[src/rtl/soc_bus_pkg.sv]
// rtl/soc_bus_pkg.sv - shared soc_bus configuration, request struct and arbiter states
package soc_bus_pkg;

  typedef struct packed {
    int unsigned masters;
    int unsigned timeout_cycles;
  } BusConfig;

  localparam BusConfig BUS_CFG_DEFAULT = '{masters: 2, timeout_cycles: 255};

  typedef struct packed {
    logic [31:0] addr;
    logic [31:0] wdata;
    logic        we;
    logic [3:0]  be;
  } bus_req_t;

  typedef enum logic {
    ARB_IDLE = 1'b0,
    ARB_BUSY = 1'b1
  } arb_state_t;

endpackage

[src/rtl/rr_pick.sv]
// rtl/rr_pick.sv - combinational round-robin picker: first requester at or after ptr, with wrap
module rr_pick #(
  parameter int N = 2,
  localparam int W = (N > 1) ? $clog2(N) : 1
) (
  input  logic [N-1:0] req,
  input  logic [W-1:0] ptr,
  output logic [N-1:0] pick
);

  logic         found;
  logic [W-1:0] idx;

  always_comb begin
    pick  = '0;
    found = 1'b0;
    idx   = '0;
    for (int i = 0; i < N; i++) begin
      idx = W'((int'(ptr) + i) % N);
      if (!found && req[idx]) begin
        pick[idx] = 1'b1;
        found     = 1'b1;
      end
    end
  end

endmodule

[src/rtl/soc_bus_arbiter.sv]
// rtl/soc_bus_arbiter.sv - round-robin, whole-transaction arbiter with watchdog for the soc_bus master port
module soc_bus_arbiter
  import soc_bus_pkg::*;
#(
  parameter int MASTERS        = int'(BUS_CFG_DEFAULT.masters),
  parameter int TIMEOUT_CYCLES = int'(BUS_CFG_DEFAULT.timeout_cycles)
) (
  input  logic                     clk,
  input  logic                     rst,
  input  logic [MASTERS-1:0]       m_req,
  input  logic [MASTERS-1:0]       m_we,
  input  logic [MASTERS-1:0][3:0]  m_be,
  input  logic [MASTERS-1:0][31:0] m_addr,
  input  logic [MASTERS-1:0][31:0] m_wdata,
  output logic [31:0]              m_rdata,
  output logic [MASTERS-1:0]       m_ack,
  output logic [MASTERS-1:0]       m_error,
  output logic                     s_req,
  output logic                     s_we,
  output logic [3:0]               s_be,
  output logic [31:0]              s_addr,
  output logic [31:0]              s_wdata,
  input  logic [31:0]              s_rdata,
  input  logic                     s_ack,
  input  logic                     s_error,
  output logic [MASTERS-1:0]       grant,
  output logic                     timeout
);

  localparam int PTR_W = $clog2(MASTERS);
  localparam int CNT_W = (TIMEOUT_CYCLES > 0) ? $clog2(TIMEOUT_CYCLES + 1) : 1;
  localparam logic [CNT_W-1:0] WD_LAST =
    (TIMEOUT_CYCLES > 0) ? CNT_W'(TIMEOUT_CYCLES - 1) : '0;

  arb_state_t         state, state_nxt;
  logic [MASTERS-1:0] grant_nxt;
  logic [PTR_W-1:0]   gidx, gidx_nxt;
  logic [PTR_W-1:0]   rr_ptr, rr_ptr_nxt;
  logic [CNT_W-1:0]   wd_cnt, wd_cnt_nxt;

  bus_req_t           reqs [MASTERS];
  bus_req_t           sel;
  logic [MASTERS-1:0] pick;
  logic               busy, g_req, done, wd_fire, abort;

  rr_pick #(.N(MASTERS)) u_pick (
    .req  (m_req),
    .ptr  (rr_ptr),
    .pick (pick)
  );

  always_comb begin
    for (int i = 0; i < MASTERS; i++) begin
      reqs[i] = '{addr: m_addr[i], wdata: m_wdata[i], we: m_we[i], be: m_be[i]};
    end
  end

  assign sel   = reqs[gidx];
  assign busy  = (state == ARB_BUSY);
  assign g_req = m_req[gidx];
  assign done  = busy && (s_ack || s_error);
  // A master that drops its request is abandoned silently, so the watchdog does not also fire on it.
  assign abort   = busy && !g_req && !done;
  assign wd_fire = (TIMEOUT_CYCLES != 0) && busy && g_req && !done && (wd_cnt == WD_LAST);

  assign s_req   = busy && g_req;
  assign s_we    = sel.we;
  assign s_be    = sel.be;
  assign s_addr  = sel.addr;
  assign s_wdata = sel.wdata;
  assign m_rdata = s_rdata;
  // grant is zero outside BUSY, which keeps every response bit quiet while idle.
  assign m_ack   = grant & {MASTERS{s_ack}};
  assign m_error = grant & {MASTERS{s_error || wd_fire}};
  assign timeout = wd_fire;

  always_comb begin
    state_nxt  = state;
    grant_nxt  = grant;
    gidx_nxt   = gidx;
    rr_ptr_nxt = rr_ptr;
    wd_cnt_nxt = wd_cnt;
    case (state)
      ARB_IDLE: begin
        if (|m_req) begin
          state_nxt = ARB_BUSY;
          grant_nxt = pick;
          for (int i = 0; i < MASTERS; i++) begin
            if (pick[i]) gidx_nxt = PTR_W'(i);
          end
        end
      end
      ARB_BUSY: begin
        if (done || wd_fire || abort) begin
          state_nxt  = ARB_IDLE;
          grant_nxt  = '0;
          wd_cnt_nxt = '0;
          rr_ptr_nxt = (gidx == PTR_W'(MASTERS - 1)) ? '0 : gidx + 1'b1;
        end else if (TIMEOUT_CYCLES != 0) begin
          wd_cnt_nxt = wd_cnt + 1'b1;
        end
      end
      default: begin
        state_nxt = ARB_IDLE;
        grant_nxt = '0;
      end
    endcase
  end

  always_ff @(posedge clk or posedge rst) begin
    if (rst) begin
      state  <= ARB_IDLE;
      grant  <= '0;
      gidx   <= '0;
      rr_ptr <= '0;
      wd_cnt <= '0;
    end else begin
      state  <= state_nxt;
      grant  <= grant_nxt;
      gidx   <= gidx_nxt;
      rr_ptr <= rr_ptr_nxt;
      wd_cnt <= wd_cnt_nxt;
    end
  end

endmodule

[config.mk]
export PLATFORM = ihp-sg13g2
export DESIGN_NAME = soc_bus_arbiter
export DESIGN_NICKNAME = d
export VERILOG_FILES = /design/src/rtl/soc_bus_pkg.sv /design/src/rtl/rr_pick.sv /design/src/rtl/soc_bus_arbiter.sv
export SDC_FILE = /design/constraint.sdc
export NUM_CORES = 1
export LEC_CHECK = 0
export BUFFER_PORTS_ARGS = -buffer_cell sg13g2_buf_2
export CAP_MARGIN = 0
export CORE_ASPECT_RATIO = 2
export CORE_MARGIN = 20
export CORE_UTILIZATION = 32
export DETAILED_ROUTE_END_ITERATION = 12
export PLACE_DENSITY = 0.79
export SETUP_SLACK_MARGIN = 0.15
export SYNTH_ARGS = -nofsm -noshare
export SYNTH_HDL_FRONTEND = slang
export SYNTH_HIERARCHICAL = 1
export SYNTH_SLANG_ARGS = --single-unit
[constraint.sdc]
create_clock -name clk -period 1.2 [get_ports clk]
set_input_delay 0.06 -clock clk [delete_from_list [all_inputs] [get_ports clk]]
set_output_delay 0.06 -clock clk [all_outputs]
set_load 0.02 [all_outputs]
==> results.sh, run 1 <==
export IMPL_status="finished, final reports clean"
export IMPL_hp_class="input pin to output port"
export IMPL_numPortBuffers=220
export IMPL_clock_sinks=13
export IMPL_area_delta_synth_final_pct=71.7
export IMPL_synth_top_cell_by_area="mux2_1"
export IMPL_ys_ff_latch=13
export IMPL_synthMuxAreaShare_pct=46.4
export IMPL_crit_type="flip-flop to output port"
export IMPL_tap_cells=0
export IMPL_r2r_start="wd_cnt[1]"
export IMPL_drtPass1Iterations=4
export IMPL_fmax_mhz=843
export IMPL_die_h_um=174
export IMPL_cp_depth=6
export IMPL_synthCells=197
export IMPL_yosysWarningCount=4
export IMPL_synth_ff_type="dfrbpq_1"
export IMPL_fin_crit_ps=1190
export IMPL_die_x_um=107
export IMPL_cts_buffer_depth=2
export IMPL_slowest_delay_ps=200
export IMPL_cts_tree="done"
export IMPL_grt_pass1_wl_um=16800
export IMPL_cp_end_kind="output port"
export IMPL_synth_top_area_share_pct=46.4
export IMPL_worstPathCellList="nand3_1 > nor4_2 > buf_1 > buf_2 > and3_1 > buf_8"
export IMPL_nNetsFinal=583
export IMPL_startpoint_type="flip-flop"
export IMPL_drv_fanout=0
export IMPL_ys_types=24
export IMPL_p_leak_nw=265
export IMPL_peakVddDrop_mv=10.0
export IMPL_drc=0
export IMPL_antenna_left=0
export IMPL_critPathTopFamily="simple AND/OR/NAND/NOR gates"
export IMPL_setup_violations=0
export IMPL_layout_drive_gt1_share_pct=60.8
export IMPL_synthSimpleGateAreaFrac_pct=13.4
export IMPL_relSlewSlack_pct=92.7
export IMPL_gp_congestion=0.543
export IMPL_synth_compound_area_share_pct=4.58
export IMPL_synth_xor_area_share_pct=1.50
export IMPL_worst_hold_path_endpoint="m_rdata[17]"
export IMPL_cts_root_buf="buf_4"
export IMPL_tns_ps=0
export IMPL_synth_comb_area_leader="multiplexers"
export IMPL_holdPathStages=0
export IMPL_ys_top_cells_by_count="74 x mux2_1, 41 x buf_1, 13 x dfrbpq_1"
export IMPL_maxCapViolCount=0
export IMPL_synth_fp_nets=373
export IMPL_die_area_sq_um=18700
export IMPL_overflow=0
export IMPL_hp_start="s_rdata[17]"
export IMPL_p_per_area_nw_per_um2=707
export IMPL_grtUsageTotal_pct=8.67
export IMPL_hold_viol=0
export IMPL_initial_core_util_pct=33.7
export IMPL_avgViaCountPerCell=5.06
export IMPL_wl_per_cell_um=31.8
export IMPL_fin_skew_ps=3.21
export IMPL_rsz0062_at_grt="yes"
export IMPL_cts_buffers=3
export IMPL_htreeDepth=1
export IMPL_ff2ff_setup_slack_ps=60
export IMPL_r2r_cells=7
export IMPL_drtIter0Drc=94
export IMPL_route_metal4_wl_um=235
export IMPL_vias=2053
export IMPL_setup_ws_ps=13.5
export IMPL_yosysMostFrequentCell="mux2_1"
export IMPL_wl_um=12900
export IMPL_clkSlewWorstSetupHoldPaths_ps=50
export IMPL_grt_antenna_before_repair=0
export IMPL_worst_slew_pin_slew_ps=182
export IMPL_clk_latency_ps=180
export IMPL_critPathArrivalTime_ps=1130
export IMPL_yosys_top_cells_area="mux2_1 46%, dfrbpq_1 22%, buf_1 10%"
export IMPL_core_area_sq_um=8570
export IMPL_wl_metal3_um=6130
export IMPL_ios=285
export IMPL_worstPathMaxFanout=4
export IMPL_n_antenna_cell=0
export IMPL_ys_seq_area_share_pct=22.0
export IMPL_wl_metal2_um=6550
export IMPL_grt_max_degree=9
export IMPL_grt_pass1_vias=1996
export IMPL_r2r_end="wd_cnt[1]"
export IMPL_path_buf_inv=3
export IMPL_hpwl_um=11800
export IMPL_pre_cts_ws_ps=143
export IMPL_syn_area_sq_um=2890
export IMPL_syn_area_per_cell_sq_um=14.7
export IMPL_worstPathRequired_ps=1140
export IMPL_row_count=34
export IMPL_post_route_period_util_pct=98.9
export IMPL_critPathSlowestCell="dfrbpq_2"
export IMPL_maxSlewViolCount=0
## layout by cell type, fill, tap and decap left out, drive strengths merged, types with 2 or more instances in the layout
| cell | n |
|---|---|
| buf | 249 |
| nor2 | 7 |
| or2 | 2 |
| nand3 | 3 |
| xor2 | 2 |
| dfrbpq | 13 |
| a21oi | 6 |
| mux2 | 74 |
| inv | 11 |
| nor3 | 6 |
| nand2 | 9 |
| and2 | 7 |
| o21ai | 6 |
| nor4 | 4 |
## stage by stage
| step | cell area [sq um] | total power, mW | cells | hold WS [ps] | utilization (%) |
|---|---|---|---|---|---|
| 3_5_place_dp | 4770 | 3.23 | 394 | 120 | 55.6 |
| 3_3_place_gp | 4770 | 3.20 | 394 | 120 | 55.6 |
| 4_1_cts | 4900 | 3.49 | 402 | 120 | 57.2 |
| 5_1_grt | 4970 | 3.67 | 406 | 120 | 57.9 |
| 6_report | 4970 | 3.51 | 406 | 120 | 57.9 |
| 2_1_floorplan | 2890 | 2.31 | 197 | 211 | - |
## cells by family after synthesis
kind of cell,count (synthesis)
multiplexers,74
buffers and inverters,51
AND/OR/NAND/NOR,42
AO/OA/AOI/OAI,14
flip-flops,13
XOR/XNOR,3
## layer usage
metal,track usage [%],up-vias,share of wire (%)
Metal1,-,1085,-
Metal2,21.0,928,51
Metal3,13.7,40,47
Metal4,0.676,0,1.8
Metal5,0,-,0
## power by group
part | total (mW) | switching, mW | internal, mW
clock | 0.185 | 0.0897 | 0.0947
sequential | 0.722 | 0.0477 | 0.674
combinational | 2.60 | 1.20 | 1.40
total | 3.51 | 1.34 | 2.17
## final cells by class
type | instances | area, sq um
fill | 493 | 3610
timing repair buffer | 246 | 2300
multi-input combinational | 133 | 1920
sequential | 13 | 646
inverter | 10 | 54.4
clock buffer | 3 | 43.5
clock inverter | 1 | 5.44
## flip-flops by register name, indices dropped and copies added (netlist names)
register  cells
gidx          1
grant         2
rr_ptr        1
busy          1
wd_cnt        8
## how the worst max path moves through the flow
stage,start,to
floorplan,wd_cnt[2],rr_ptr
finish,wd_cnt[1],timeout
global placement,wd_cnt[5],wd_cnt[1]
detailed placement,wd_cnt[5],wd_cnt[1]
CTS,wd_cnt[1],m_error[0]
global route,wd_cnt[1],timeout
## timing repair
item / 4_1_cts / 5_1_grt
resized for setup: 15 / 7
endpoints found under the setup margin: 65 / 26
setup buffers: 4 / 4
hold buffers: 0 / 0
pin swaps: 6 / 0
Power figures use the tool's default switching activity.
==> run 2: changes to the inputs <==
Settings changed: CORE_ASPECT_RATIO 2 to not set, SKIP_LAST_GASP set to 1.
==> run 2 against run 1 <==
Effect of this change: critical path depth grew 1; die area shrank 2.5%; clock power is essentially flat; register-to-register slack is essentially flat; maximum frequency grew 3.5%; largest cell class unchanged; total power grew 14%; utilization grew 3.7 points; design area grew 6.5%; first-iteration DRC count grew 64%; sequential share of layout area shrank 0.82 points; highest routed layer is now Metal5.
==> results.sh, run 2 (synthesis gave the netlist of run 1 again) <==
export IMPL_hold_viol=0
export IMPL_drtIter0Drc=154
export IMPL_clk_latency_ps=170
export IMPL_switching_power_mw=1.47
export IMPL_placed_cell_area_sq_um=4730
export IMPL_startpoint_type="flip-flop"
export IMPL_final_common_cell="buf_2"
export IMPL_cp_end_kind="flip-flop"
export IMPL_layout_common_cells="221 x buf_2, 74 x mux2_1, 22 x buf_1, 13 x buf_8, 11 x inv_1"
export IMPL_grt_max_degree=9
export IMPL_regMostFlops="wd_cnt"
export IMPL_avgViaCountPerCell=5.35
export IMPL_grt_pass1_wl_um=19200
export IMPL_p_int_mw=2.53
export IMPL_grt_antenna_before_repair=0
export IMPL_relSlewSlack_pct=91.3
export IMPL_row_count=24
export IMPL_cts_buffer_depth=2
export IMPL_gp_congestion=0.613
export IMPL_cts_root_buf="buf_4"
export IMPL_post_route_period_util_pct=95.5
export IMPL_initial_core_util_pct=33.7
export IMPL_tns_ps=0
export IMPL_ios=285
export IMPL_pre_cts_ws_ps=89.9
export IMPL_area_delta_synth_final_pct=82.8
export IMPL_status="finished, final reports clean"
export IMPL_clkSlewWorstSetupHoldPaths_ps=50
export IMPL_overflow=0
export IMPL_fin_skew_ps=0.405
export IMPL_worstPathMaxFanout=3
export IMPL_fin_crit_ps=1150
export IMPL_p_comb_share_pct=77.3
export IMPL_n_fill_cell=455
export IMPL_cts_tree="done"
export IMPL_die_area_sq_um=18300
export IMPL_setup_ws_ps=53.5
export IMPL_setup_violations=0
export IMPL_fmax_mhz=872
export IMPL_rsz0062_at_grt="yes"
export IMPL_swShare_pct=36.7
export IMPL_numPortBuffers=220
export IMPL_antenna_left=0
export IMPL_crit_type="flip-flop to flip-flop"
export IMPL_critPathArrivalTime_ps=1210
export IMPL_core_area_sq_um=8580
export IMPL_vias=2245
export IMPL_drtPass1Iterations=4
export IMPL_hp_class="input pin to output port"
export IMPL_n_antenna_cell=0
export IMPL_grt_pass1_vias=2231
export IMPL_grtUsageTotal_pct=10.2
export IMPL_p_leak_nw=255
export IMPL_hpwl_um=13100
export IMPL_p_clk_share_pct=4.6
export IMPL_drv_fanout=0
export IMPL_htreeDepth=1
export IMPL_nNetsFinal=597
export IMPL_tap_cells=0
export IMPL_cts_buffers=3
export IMPL_die_h_um=135
export IMPL_wl_um=14800
export IMPL_drc=0
export IMPL_reg_top3="wd_cnt (8), grant (2)"
export IMPL_power_frac_seq_pct=18.0
export IMPL_maxSlewViolCount=0
export IMPL_clock_sinks=13
export IMPL_layout_drive_gt1_share_pct=59.5
export IMPL_maxCapViolCount=0
export IMPL_peakVddDrop_mv=5.15
export IMPL_wl_per_cell_um=35.3
export IMPL_final_cell_area_sq_um=5290
export IMPL_hold_ws_ps=120
export IMPL_die_x_um=135
export IMPL_p_per_area_nw_per_um2=757
export IMPL_worst_slew_pin_slew_ps=218
export IMPL_worstPathRequired_ps=1260
export IMPL_largest_register_ffs=8
[run 2: changes by cell type in the layout (fill, tap and decap cells not counted), moves of 2 or more]
cell	previous run	this run
buf_1	12	22
buf_16	0	3
buf_8	5	13
buf_2	226	221
nor3_2	0	2
buf_4	6	4
nor3_1	6	4
[run 2: cell type report]
type                            instances  area (sq um)  area share [%]
Sequential cell                        13           644            12.2
Multi-Input combinational cell        133          1920            36.3
Inverter                               10          54.4            1.03
Clock inverter                          1          5.44           0.103
Clock buffer                            3          43.5           0.823
Timing Repair Buffer                  260          2620            49.6
[run 2: critical path, stage by stage, from the launching register on]
cell and delay [ps]:
dfrbpq_2 190, nand3_1 120, nor4_2 220, buf_1 120
buf_2 100, buf_1 80, nor4_1 50, or3_1 150
[run 2: path summary, 6_finish.rpt]
path / startpoint / to / slack (ps) / cells past startpoint
min: s_rdata[19] / m_rdata[19] / 120 / 0
min in group asynchronous: rst / wd_cnt[3] / 260 / 2
max reg2reg: wd_cnt[2] / wd_cnt[1] / 50 / 7
max: wd_cnt[2] / wd_cnt[1] / 50 / 7
max in group asynchronous: rst / rr_ptr / 710 / 3
min reg2reg: grant[1] / grant[1] / 330 / 2
[run 2: layer usage]
| layer | global-route usage, % | vias up | wire [um] |
|---|---|---|---|
| Metal1 | - | 1115 | - |
| Metal2 | 22.8 | 1070 | 6970 |
| Metal3 | 18.2 | 58 | 7410 |
| Metal4 | 0.262 | 2 | 376 |
| Metal5 | 0.161 | - | 52 |
[run 2: power by group through the flow]
stage                     registers, mW  clock network (mW)  logic, mW
final                             0.721               0.186       3.10
after global routing              0.727               0.208       3.22
after CTS                         0.724               0.193       2.60
after detailed placement          0.730                   0       2.46
after global placement            0.726                   0       2.43
after floorplan                   0.706                   0       1.60
[run 2: what timing repair did]
action,CTS,global route
gates resized for setup,22,29
pin swaps,6,3
setup endpoints to repair,58,60
hold buffers,0,0
setup buffers,7,15
gates cloned,0,0
[run 2: stage by stage]
stage	util (%)	std cells	total power [mW]
after global placement	55.1	394	3.15
after CTS	57.2	405	3.52
after floorplan	-	197	2.31
final	61.7	420	4.00
after global routing	61.7	420	4.15
after detailed placement	55.1	394	3.19
